File: config.mk
export PLATFORM = asap7
export DESIGN_NAME = msg_out_fifo
export DESIGN_NICKNAME = d
export VERILOG_FILES = /design/src/rtl/msg_out_fifo.sv
export SDC_FILE = /design/constraint.sdc
export NUM_CORES = 1
export LEC_CHECK = 0
export ABC_AREA = 1
export BUFFER_PORTS_ARGS = -buffer_cell BUFx2_ASAP7_75t_R
export CORE_ASPECT_RATIO = 1.1
export CORE_UTILIZATION = 54
export CORNER = TC
export CTS_BUF_LIST = BUFx8_ASAP7_75t_R BUFx16f_ASAP7_75t_R
export DETAILED_ROUTE_END_ITERATION = 16
export PLACE_DENSITY_LB_ADDON = 0.12
export RECOVER_POWER = 25
export SLEW_MARGIN = 20
export SYNTH_ARGS = -nofsm -noshare
export SYNTH_HDL_FRONTEND = slang
export SYNTH_SLANG_ARGS = --single-unit
File: constraint.sdc
# times in ps, capacitances in fF
create_clock -name clk -period 320 [get_ports clk]
set_input_delay 32 -clock clk [delete_from_list [all_inputs] [get_ports clk]]
set_output_delay 32 -clock clk [all_outputs]
set_load 0.5 [all_outputs]
File: src/rtl/msg_out_fifo.sv
// msg_out_fifo: captures single-cycle parser message pulses into a small
// FWFT FIFO of whole messages, sanitising length/data on the way in, and
// presents them over valid/ready. Messages arriving while full are dropped
// and counted.
// Optional build macro MSG_OUT_FIFO_DROP_ERR_EN: discard errored messages at
// the write side and tie out_error low.
module msg_out_fifo #(
    parameter int MAX_MSG_BYTES = 32,
    parameter int DEPTH         = 4,
    parameter int DROP_CNT_W    = 16
) (
    input  logic                       clk,
    input  logic                       rst,
    input  logic                       msg_valid,
    input  logic [15:0]                msg_length,
    input  logic [8*MAX_MSG_BYTES-1:0] msg_data,
    input  logic                       msg_error,
    output logic                       out_valid,
    input  logic                       out_ready,
    output logic [15:0]                out_length,
    output logic [8*MAX_MSG_BYTES-1:0] out_data,
    output logic                       out_error,
    output logic [$clog2(DEPTH):0]     fifo_count,
    output logic                       overflow,
    output logic [DROP_CNT_W-1:0]      drop_count
);
    localparam int PW = $clog2(DEPTH);
    localparam int CW = PW + 1;
    localparam int DW = 8 * MAX_MSG_BYTES;

    typedef struct packed {
        logic [15:0]   length;
        logic [DW-1:0] data;
        logic          error;
    } slot_t;

    slot_t         mem [DEPTH];
    slot_t         san;
    slot_t         head;
    logic [PW-1:0] wr_ptr, rd_ptr;
    logic [CW-1:0] count;
    logic          bad_len, full, rd, wr, drop, discard;

    // Sanitise the incoming message: flag illegal lengths, zero bytes past the length
    always_comb begin
        bad_len    = (msg_length == 16'd0) || (msg_length > 16'(MAX_MSG_BYTES));
        san.length = msg_length;
        san.error  = msg_error | bad_len;
        san.data   = '0;
        for (int i = 0; i < MAX_MSG_BYTES; i++) begin
            // An over-long length means the whole data word is meaningful
            if (msg_length > 16'(MAX_MSG_BYTES) || 16'(i) < msg_length)
                san.data[8*i +: 8] = msg_data[8*i +: 8];
        end
    end

    // Write/read/drop decisions; a read in the same cycle frees the slot for a full write
    always_comb begin
        full = (count == CW'(DEPTH));
        rd   = out_valid & out_ready;
`ifdef MSG_OUT_FIFO_DROP_ERR_EN
        discard = san.error;
`else
        discard = 1'b0;
`endif
        wr   = ~rst & msg_valid & ~discard & (~full | rd);
        drop = msg_valid & ~discard & full & ~rd;
    end

    // Slot storage; contents survive reset, only the pointers are cleared
    always_ff @(posedge clk) begin
        if (wr) mem[wr_ptr] <= san;
    end

    // Pointers, occupancy, and drop accounting
    always_ff @(posedge clk) begin
        if (rst) begin
            wr_ptr     <= '0;
            rd_ptr     <= '0;
            count      <= '0;
            overflow   <= 1'b0;
            drop_count <= '0;
        end else begin
            if (wr) wr_ptr <= wr_ptr + 1'b1;
            if (rd) rd_ptr <= rd_ptr + 1'b1;
            case ({wr, rd})
                2'b10:   count <= count + 1'b1;
                2'b01:   count <= count - 1'b1;
                default: count <= count;
            endcase
            overflow <= drop;
            if (drop && drop_count != {DROP_CNT_W{1'b1}})
                drop_count <= drop_count + 1'b1;
        end
    end

    // First-word-fall-through head presentation, zeroed while empty
    always_comb begin
        head       = mem[rd_ptr];
        out_valid  = (count != '0);
        out_length = '0;
        out_data   = '0;
        out_error  = 1'b0;
        if (out_valid) begin
            out_length = head.length;
            out_data   = head.data;
`ifndef MSG_OUT_FIFO_DROP_ERR_EN
            out_error  = head.error;
`endif
        end
    end

    assign fifo_count = count;
endmodule

==> flow_summary_export.csv, run 1 <==
group,metric,value,unit
logic_synthesis,yosys_warnings,1,
timing,final_max_slew_viol_count,0,
cts,htreeDepth,2,
floorplanning,fp.dieW,38.3,µm
route,vias,59494,
pwr,power.switching,0.00495,W
logic_synthesis,synth_compound_area_share,35.8,%
pwr,p_clk_share,18.9,%
timing,fmax,2310,MHz
setup_path,cp-end-kind,"primary output",
flow_run,drv_cap,0,
logic_synthesis,synthesis.nets,5943,
timing,setup_ws,-113,ps
place,gp_congestion,0.590,
logic_synthesis,netlist_area,783,µm²
route,via_per_inst,7.82,
global_route,grt-ovfl-total,0,
logic_synthesis,yosysTopAreaCell,"DFFHQNx1",
logic_synthesis,yosysTopAreaCellShare,41.6,%
timing,hold_viol_final,0,
logic_synthesis,avgSynthCellArea,0.138,µm²
outcome,status,"finished, violations left",
setup_path,reg2regPathDepth,9,
floorplanning,die_area,0.00161,mm²
cts,clkSinkCount,1118,
global_route,grt_pass1_vias,54849,
outcome,violations,"negative setup slack",
route,drt_wl_total,20.8,mm
route,avgRoutedWirePerCell,2.73,µm
cts,cts_root_buf,"BUFx8",
route,drc,0,
finish,drive_gt1_share,43.4,%
setup_path,cp_max_fo,56,
setup_path,rr_startpoint,"fifo_count[0]$_SDFFE_PP0P_",
logic_synthesis,yosys.area_share.xor_xnor,0.143,%
hold_path,hold_depth,6,
pwr,irDropWorstVdd,6.99,mV
floorplanning,num_io_pins,571,
pwr,p_leak,882,nW
timing,period_share,135,%
logic_synthesis,seq_area_frac_synth,41.6,%
cts,insertion_delay,111,ps
setup_path,crit_type,"flop to primary output",
global_route,track_usage,15.1,%
pwr,internal_power,0.0106,W
global_route,grt_pass1_wl,31.2,mm
place,dp_hpwl,13.3,mm
floorplanning,core_area,0.00144,mm²
timing,skew,11.1,ps
timing,rsz0062_at_grt,"yes",
cts,cts.path.max_buffers,3,
setup_path,arrival,401,ps
pwr,p_total,0.0156,W
setup_path,rrSetupSlack,-40,ps
floorplanning,initial_core_util,54.5,%
finish,syn_to_final_growth,19.3,%
setup_path,startpoint_type,"flop",
setup_path,r2r_end,"mem[2][1]$_DFFE_PP_",
pwr,seq_power_share,41.0,%
place,io_buffers,570,
route,antenna_left,0,
timing,worstMarginPinSlew,158,ps
cts,path_clk_slew,18,ps
logic_synthesis,synth-simple-area-share,16.1,%
logic_synthesis,ys_top_cells_by_area,"DFFHQNx1 (42%), AOI21x1 (20%), AO21x1 (13%)",
logic_synthesis,synthAdderAreaFrac,0,%
logic_synthesis,ys_ff_latch,1118,
timing,fin_crit,433,ps
route,initialDrtViolationCount,932,
place,dp_slack,-16.6,ps
cts,cts_tree,"done",
pwr,pwr-share-comb,40.2,%
hold_path,min_to,"mem[1][247]$_DFFE_PP_",
finish,fin_util,65.0,%
timing,slew-limit-headroom,50.6,%
cts,cts_buffers,59,
logic_synthesis,synth_comb_area_leader,"compound AO/OA/AOI/OAI gates",
pwr,power_density,16700,mW/mm²
timing,setup_viol,1214,
setup_path,worstPathRequired,288,ps
route,dr.pass1.iters,5,
finish,finalNetCount,7472,
floorplanning,fp.dieH,41.9,µm
hold_path,hold_path.startpoint,"msg_data[246]",
pwr,switching_share,31.8,%
hold_path,hold_path.class,"primary input to flop",
finish,n_antenna_cell,0,
floorplanning,rows,147,
logic_synthesis,ys_types,28,
global_route,grt_max_degree,82,
logic_synthesis,postSynthCellCount,5666,
kinds of logic after synthesis:
kind of cell | count (synthesis)
flops | 1118
compound gates | 2695
buf+inv | 552
xor+xnor | 7
simple gates | 1294
cells in the mapped netlist:
library cell	instances
AND2x2	838
AND2x4	201
AND3x1	9
AND4x1	1
AO21x1	1160
AOI21x1	1316
BUFx12f	23
BUFx2	299
BUFx3	94
BUFx4f	18
BUFx6f	61
DFFHQNx1	1118
INVx1	48
INVx2	6
INVx3	3
NAND2x1	111
NAND2x2	4
NAND3x1	5
NOR2x1	110
NOR2x2	2
NOR3x1	3
NOR3x2	1
OA21x2	11
OAI21x1	208
OR2x2	5
OR3x1	4
XNOR2x2	1
XOR2x2	6
power by group through the flow:
stage / Clock (W) / Combinational, W / Sequential (W)
after global placement: 0 / 0.00579 / 0.00652
final: 0.00294 / 0.00626 / 0.00638
after global routing: 0.00306 / 0.00656 / 0.00643
after CTS: 0.00295 / 0.00625 / 0.00638
after floorplan: 0 / 0.00437 / 0.00646
after detailed placement: 0 / 0.00583 / 0.00653
what timing repair did:
item | 4_1_cts | 5_1_grt
gates cloned | 6 | 2
setup endpoints to repair | 569 | 1286
setup buffers | 1 | 0
pin swaps | 0 | 8
gates resized for setup | 76 | 19
hold buffers | 1111 | 0
endpoints found under the hold margin | 1118 | 0
critical path, stage by stage, from the launching register on:
cell      delay (ps)
DFFHQNx3          81
BUFx6f            31
BUFx10            31
AO21x1            44
AO21x1            25
AOI21x1           13
BUFx2             22
metrics by stage:
stage | std cells | hold WS, ps | instance area [µm²] | setup TNS (ps)
final | 7609 | 9.93 | 935 | -38847
after global placement | 6382 | 51.6 | 824 | -1411
after CTS | 7607 | 0.160 | 934 | -32874
after floorplan | 5666 | 40.2 | 783 | 0
after global routing | 7609 | 0.720 | 935 | -53411
after detailed placement | 6382 | 51.9 | 824 | -1319
flip-flops by register name, indices dropped and copies added, names as in the netlist, named ones only:
name	cells
fifo_count	3
overflow	1
rd_ptr	2
mem	1092
wr_ptr	2
drop_count	16
area by class of cell:
class / count / area [µm²]
Sequential cell: 1118 / 326
Multi-Input combinational cell: 3996 / 408
Inverter: 57 / 3.15
Fill cell: 7124 / 504
Timing Repair Buffer: 1963 / 163
Clock buffer: 77 / 22.1
Clock inverter: 30 / 1.79
Tap cell: 368 / 10.7
layout by cell type (no fill, tap or decap), drive strengths merged:
cell	synthesis	layout
XOR2	6	6
XNOR2	1	1
OR2	5	5
AND3	9	9
NOR2	112	112
AOI21	1316	1316
OR3	4	4
AND2	1039	1039
OA21	11	11
AND4	1	1
NAND2	115	115
AO21	1160	1160
DFFHQN	1118	1118
OAI21	208	208
NAND3	5	5
NOR3	4	4
BUF	495	2040
INV	57	87
per-layer routing:
| metal | up-vias | GRT usage (%) | wire, µm |
|---|---|---|---|
| M4 | 384 | 4.50 | 2820 |
| M5 | 6 | 1.67 | 356 |
| M6 | 2 | 0.126 | 19 |
| M7 | - | 0.0172 | 1 |
| M3 | 3938 | 30.5 | 9900 |
| M2 | 32898 | 36.9 | 7710 |
| M1 | 22266 | - | - |
how the worst max path moves through the flow:
stage                            endpoint  slack (ps)  depth (start not counted)
floorplan           mem[2][153]$_DFFE_PP_           5                         10
global placement      mem[2][1]$_DFFE_PP_         -16                          8
detailed placement   mem[2][89]$_DFFE_PP_         -17                          8
CTS                          out_data[93]         -99                          6
global route                out_data[106]        -111                          6
finish                       out_data[21]        -113                          6
(Power assumes the default switching activity.)
==> inputs of run 2 (changes only) <==
--- a/config.mk
+++ b/config.mk
@@ -7,8 +7,10 @@
 export LEC_CHECK = 0
 export ABC_AREA = 1
 export BUFFER_PORTS_ARGS = -buffer_cell BUFx2_ASAP7_75t_R
+export CELL_PAD_IN_SITES_DETAIL_PLACEMENT = 1
+export CELL_PAD_IN_SITES_GLOBAL_PLACEMENT = 2
 export CORE_ASPECT_RATIO = 1.1
-export CORE_UTILIZATION = 54
+export CORE_UTILIZATION = 37
 export CORNER = TC
 export CTS_BUF_LIST = BUFx8_ASAP7_75t_R BUFx16f_ASAP7_75t_R
 export DETAILED_ROUTE_END_ITERATION = 16
==> flow_summary_export.csv, run 2 (synthesis gave the netlist of run 1 again) <==
group,metric,value,unit
route,antenna_left,0,
timing,worstMarginPinSlew,153,ps
route,dr.pass1.iters,4,
setup_path,r2r_end,"mem[2][170]$_DFFE_PP_",
floorplanning,fp.dieW,45.9,µm
cts,cts_buffers,66,
place,place_inst,6541,
setup_path,cp_max_fo,61,
hold_path,hold_depth,5,
route,initialDrtViolationCount,784,
global_route,grt_pass1_vias,55461,
setup_path,arrival,374,ps
hold_path,min_to,"mem[1][27]$_DFFE_PP_",
place,dp_hpwl,16.0,mm
place,io_buffers,570,
global_route,track_usage,12.1,%
finish,final_area,941,µm²
outcome,violations,"negative setup slack",
cts,htreeDepth,3,
finish,top_register,"mem",
setup_path,worstPathRequired,288,ps
finish,drive_gt1_share,42.7,%
timing,fmax,2460,MHz
route,vias,58847,
place,gp_congestion,0.553,
timing,setup_ws,-85.9,ps
outcome,status,"finished, violations left",
cts,cts_root_buf,"BUFx16f",
route,drt_wl_total,23.7,mm
timing,period_share,127,%
finish,stdcell_count,7599,
hold_path,hold_path.class,"primary input to flop",
floorplanning,num_io_pins,571,
global_route,grt_max_degree,62,
setup_path,rrSetupSlack,-57,ps
place,placed_cell_area,836,µm²
cts,cts_tree,"done",
route,drc,0,
floorplanning,die_area,0.00231,mm²
finish,layout_common_cells,"BUFx2 (1405), AOI21x1 (1316), AO21x1 (1160)",
floorplanning,fp.dieH,50.3,µm
setup_path,reg2regPathDepth,10,
timing,slew-limit-headroom,52.2,%
timing,skew,10.0,ps
finish,n_antenna_cell,0,
setup_path,cp-end-kind,"primary output",
cts,path_clk_slew,21,ps
route,via_per_inst,7.74,
cts,clkSinkCount,1118,
flow_run,drv_cap,0,
setup_path,rr_startpoint,"fifo_count[0]$_SDFFE_PP0P_",
floorplanning,initial_core_util,37.2,%
route,avgRoutedWirePerCell,3.12,µm
finish,largest_register_ffs,1092,
timing,rsz0062_at_grt,"yes",
finish,syn_to_final_growth,20.2,%
finish,finalNetCount,7380,
floorplanning,rows,178,
timing,setup_viol,1358,
pwr,irDropWorstVdd,5.66,mV
timing,fin_tns_setup,-56215,ps
pwr,p_total,0.0162,W
global_route,grt-ovfl-total,0,
floorplanning,core_area,0.00210,mm²
hold_path,hold_path.startpoint,"msg_data[26]",
setup_path,crit_type,"flop to primary output",
timing,final_max_slew_viol_count,0,
finish,final_common_cell,"BUFx2",
setup_path,startpoint_type,"flop",
timing,fin_crit,406,ps
pwr,p_leak,908,nW
cts,insertion_delay,93,ps
pwr,power_density,17200,mW/mm²
cts,cts.path.max_buffers,3,
timing,hold_viol_final,0,
global_route,grt_pass1_wl,34.5,mm
run 2: cell count changes in the layout (fill, tap and decap cells not counted), sizes merged:
cell     before   now
INV          87    88
BUF        2040  1949
CKINVDC       0     2
run 2: worst max-delay path, cell delays in order (launching register included):
cell and delay (ps):
DFFHQNx3 79, INVx6 24, BUFx24 38, AO21x1 39, AO21x1 24, AOI21x1 15
BUFx3 22
run 2: cell type report:
cell class,count,area [µm²]
timing repair buffer,1864,163
multi-input combinational,3996,408
fill,13113,1160
inverter,57,3.18
sequential,1118,326
tap,446,13.0
clock buffer,85,25.8
clock inverter,33,2.61
run 2: repair_timing:
| action | in CTS | in global routing |
|---|---|---|
| resized for setup | 118 | 56 |
| pin swaps | 30 | 21 |
| hold endpoints to repair | 1117 | 0 |
| hold buffers | 907 | 0 |
| setup buffers | 10 | 11 |
| gates cloned | 8 | 5 |
| endpoints found under the setup margin | 831 | 1351 |
run 2: how the worst max path moves through the flow:
| stage | endpoint | slack, ps | cells after the start | start |
|---|---|---|---|---|
| after floorplan | mem[2][153]$_DFFE_PP_ | 5 | 10 | fifo_count[0]$_SDFFE_PP0P_ |
| after global placement | mem[2][161]$_DFFE_PP_ | -18 | 8 | fifo_count[0]$_SDFFE_PP0P_ |
| after detailed placement | mem[2][165]$_DFFE_PP_ | -18 | 8 | fifo_count[0]$_SDFFE_PP0P_ |
| after CTS | out_data[43] | -98 | 7 | flop |
| after global routing | out_data[123] | -104 | 6 | flop |
| final | out_data[173] | -86 | 6 | flop |
run 2: power breakdown:
group / switching, W / total (W) / leakage [nW] / internal [W]
Combinational: 0.00302 / 0.00645 / 615 / 0.00343
Sequential: 0.000542 / 0.00639 / 249 / 0.00585
Clock: 0.00157 / 0.00332 / 43.0 / 0.00175
run 2: metal layers:
layer / vias to the layer above / track usage [%] / wire (µm)
M7: - / 0.00476 / 0
M6: 0 / 0 / 0
M5: 0 / 1.84 / 446
M4: 401 / 2.15 / 1530
M3: 2398 / 25.6 / 11900
M2: 33962 / 28.8 / 9860
M1: 22086 / - / -
run 2: through the flow:
step	setup slack (ps)	utilization (%)	hold WS (ps)
final	-85.9	44.7	15.9
after global routing	-104	44.7	8.24
after CTS	-98.3	44.6	0.00128
after detailed placement	-17.8	39.7	52.2
after global placement	-17.7	39.7	51.5
after floorplan	4.51	-	40.2
==> inputs of run 3 (changes only) <==
--- a/config.mk
+++ b/config.mk
@@ -14,6 +14,8 @@
 export CORNER = TC
 export CTS_BUF_LIST = BUFx8_ASAP7_75t_R BUFx16f_ASAP7_75t_R
 export DETAILED_ROUTE_END_ITERATION = 16
+export GPL_ROUTABILITY_DRIVEN = 0
+export HOLD_SLACK_MARGIN = 3.0
 export PLACE_DENSITY_LB_ADDON = 0.12
 export RECOVER_POWER = 25
 export SLEW_MARGIN = 20
==> constraint.sdc (replaced) <==
# times in ps, capacitances in fF
create_clock -name clk -period 320 [get_ports clk]
set_input_delay 48 -clock clk [delete_from_list [all_inputs] [get_ports clk]]
set_output_delay 48 -clock clk [all_outputs]
set_load 0.5 [all_outputs]
==> flow_summary_export.csv, run 3 (synthesis gave the netlist of run 1 again) <==
group,metric,value,unit
outcome,status,"finished, violations left",
outcome,violations,"negative setup slack",
route,drt_wl_total,23.9,mm
floorplanning,initial_core_util,37.2,%
route,drc,0,
cts,insertion_delay,92,ps
pwr,p_leak,935,nW
setup_path,cp-end-kind,"primary output",
route,initialDrtViolationCount,693,
pwr,power_density,17600,mW/mm²
cts,cts_buffers,67,
flow_run,drv_cap,0,
timing,period_share,130,%
route,via_per_inst,7.78,
hold_path,hold_path.class,"primary input to flop",
timing,setup_ws,-94.7,ps
global_route,grt-ovfl-total,0,
route,vias,58403,
timing,hold_viol_final,0,
finish,top_register,"mem",
place,io_buffers,570,
cts,cts.path.max_buffers,3,
finish,finalNetCount,7284,
finish,final_common_cell,"AOI21x1",
global_route,track_usage,12.1,%
pwr,irDropWorstVdd,5.34,mV
timing,rsz0062_at_grt,"yes",
global_route,grt_max_degree,67,
cts,htreeDepth,3,
finish,n_antenna_cell,0,
floorplanning,num_io_pins,571,
finish,fin_util,44.9,%
setup_path,crit_type,"flop to primary output",
setup_path,startpoint_type,"flop",
timing,fmax,2410,MHz
setup_path,arrival,367,ps
setup_path,rrSetupSlack,-54,ps
timing,skew,10.2,ps
timing,worstMarginPinSlew,157,ps
route,antenna_left,0,
global_route,grt_pass1_vias,55070,
timing,final_max_slew_viol_count,0,
setup_path,worstPathRequired,272,ps
floorplanning,fp.dieW,45.9,µm
timing,slew-limit-headroom,51.0,%
cts,cts_root_buf,"BUFx16f",
timing,fin_crit,415,ps
finish,syn_to_final_growth,20.8,%
timing,setup_viol,1335,
timing,fin_tns_setup,-53319,ps
finish,largest_register_ffs,1092,
floorplanning,rows,178,
finish,layout_common_cells,"AOI21x1 (1316), AO21x1 (1160), DFFHQNx1 (1116)",
route,dr.pass1.iters,4,
floorplanning,core_area,0.00210,mm²
floorplanning,die_area,0.00231,mm²
route,avgRoutedWirePerCell,3.19,µm
cts,clkSinkCount,1118,
global_route,grt_pass1_wl,34.5,mm
cts,path_clk_slew,16,ps
place,dp_hpwl,16.4,mm
floorplanning,fp.dieH,50.3,µm
finish,drive_gt1_share,41.9,%
setup_path,cp_max_fo,27,
cts,cts_tree,"done",
## run 3: layer usage
metal	track usage (%)	routed length, µm	share of wire (%)
M2	29.0	10000	42
M3	25.6	11900	50
M4	2.30	1550	6.5
M5	1.91	485	2.0
M6	0	0	0
M7	0	0	0
## run 3: repair_timing
item                                   in CTS  in global routing
endpoints found under the hold margin    1108                  0
hold buffers                              685                  0
resized for setup                         245                139
setup buffers                              26                 13
gates cloned                               28                 14
pin swaps                                  54                 61
setup endpoints to repair                1017               1278
## run 3: stage by stage
step | hold WS, ps | std cells | total power (W) | worst slack, ps | instance area (µm²)
after global routing | 10.5 | 7502 | 0.0172 | -116 | 946
after CTS | 3.04 | 7475 | 0.0166 | -112 | 939
after detailed placement | 52.3 | 6618 | 0.0127 | -31.4 | 843
after floorplan | 50.4 | 5666 | 0.0108 | 4.51 | 783
final | 21.0 | 7502 | 0.0166 | -94.7 | 946
after global placement | 51.5 | 6618 | 0.0126 | -25.2 | 843
## run 3: where the power goes
group,total (W),switching [W],internal (W)
combinational,0.00685,0.00311,0.00374
sequential,0.00639,0.000542,0.00585
clock,0.00338,0.00156,0.00182
total,0.0166,0.00521,0.0114
## run 3: critical path, stage by stage (launching register included)
cell and delay (ps):
DFFHQNx3 80, BUFx6f 28, BUFx12f 23, BUFx8 41, AO21x1 27, AO21x1 27, AOI21x1 14, BUFx2 22
## run 3: final timing paths
| kind | cells after the start | end | start |
|---|---|---|---|
| setup / recovery | 7 | out_data[247] | flop |
| hold reg to reg | 1 | mem[3][126]$_DFFE_PP_ | mem[3][126]$_DFFE_PP_ |
| setup reg to reg | 11 | mem[3][223]$_DFFE_PP_ | fifo_count[0]$_SDFFE_PP0P_ |
| hold / removal | 4 | mem[0][192]$_DFFE_PP_ | msg_data[191] |
## run 3: area by class of cell
class	count	area, µm²
clock buffer	89	26.9
clock inverter	29	2.23
fill	13058	1160
inverter	57	3.24
multi-input combinational	3996	408
sequential	1118	326
tap	446	13.0
timing repair buffer	1765	167
timing repair inverter	2	0.335
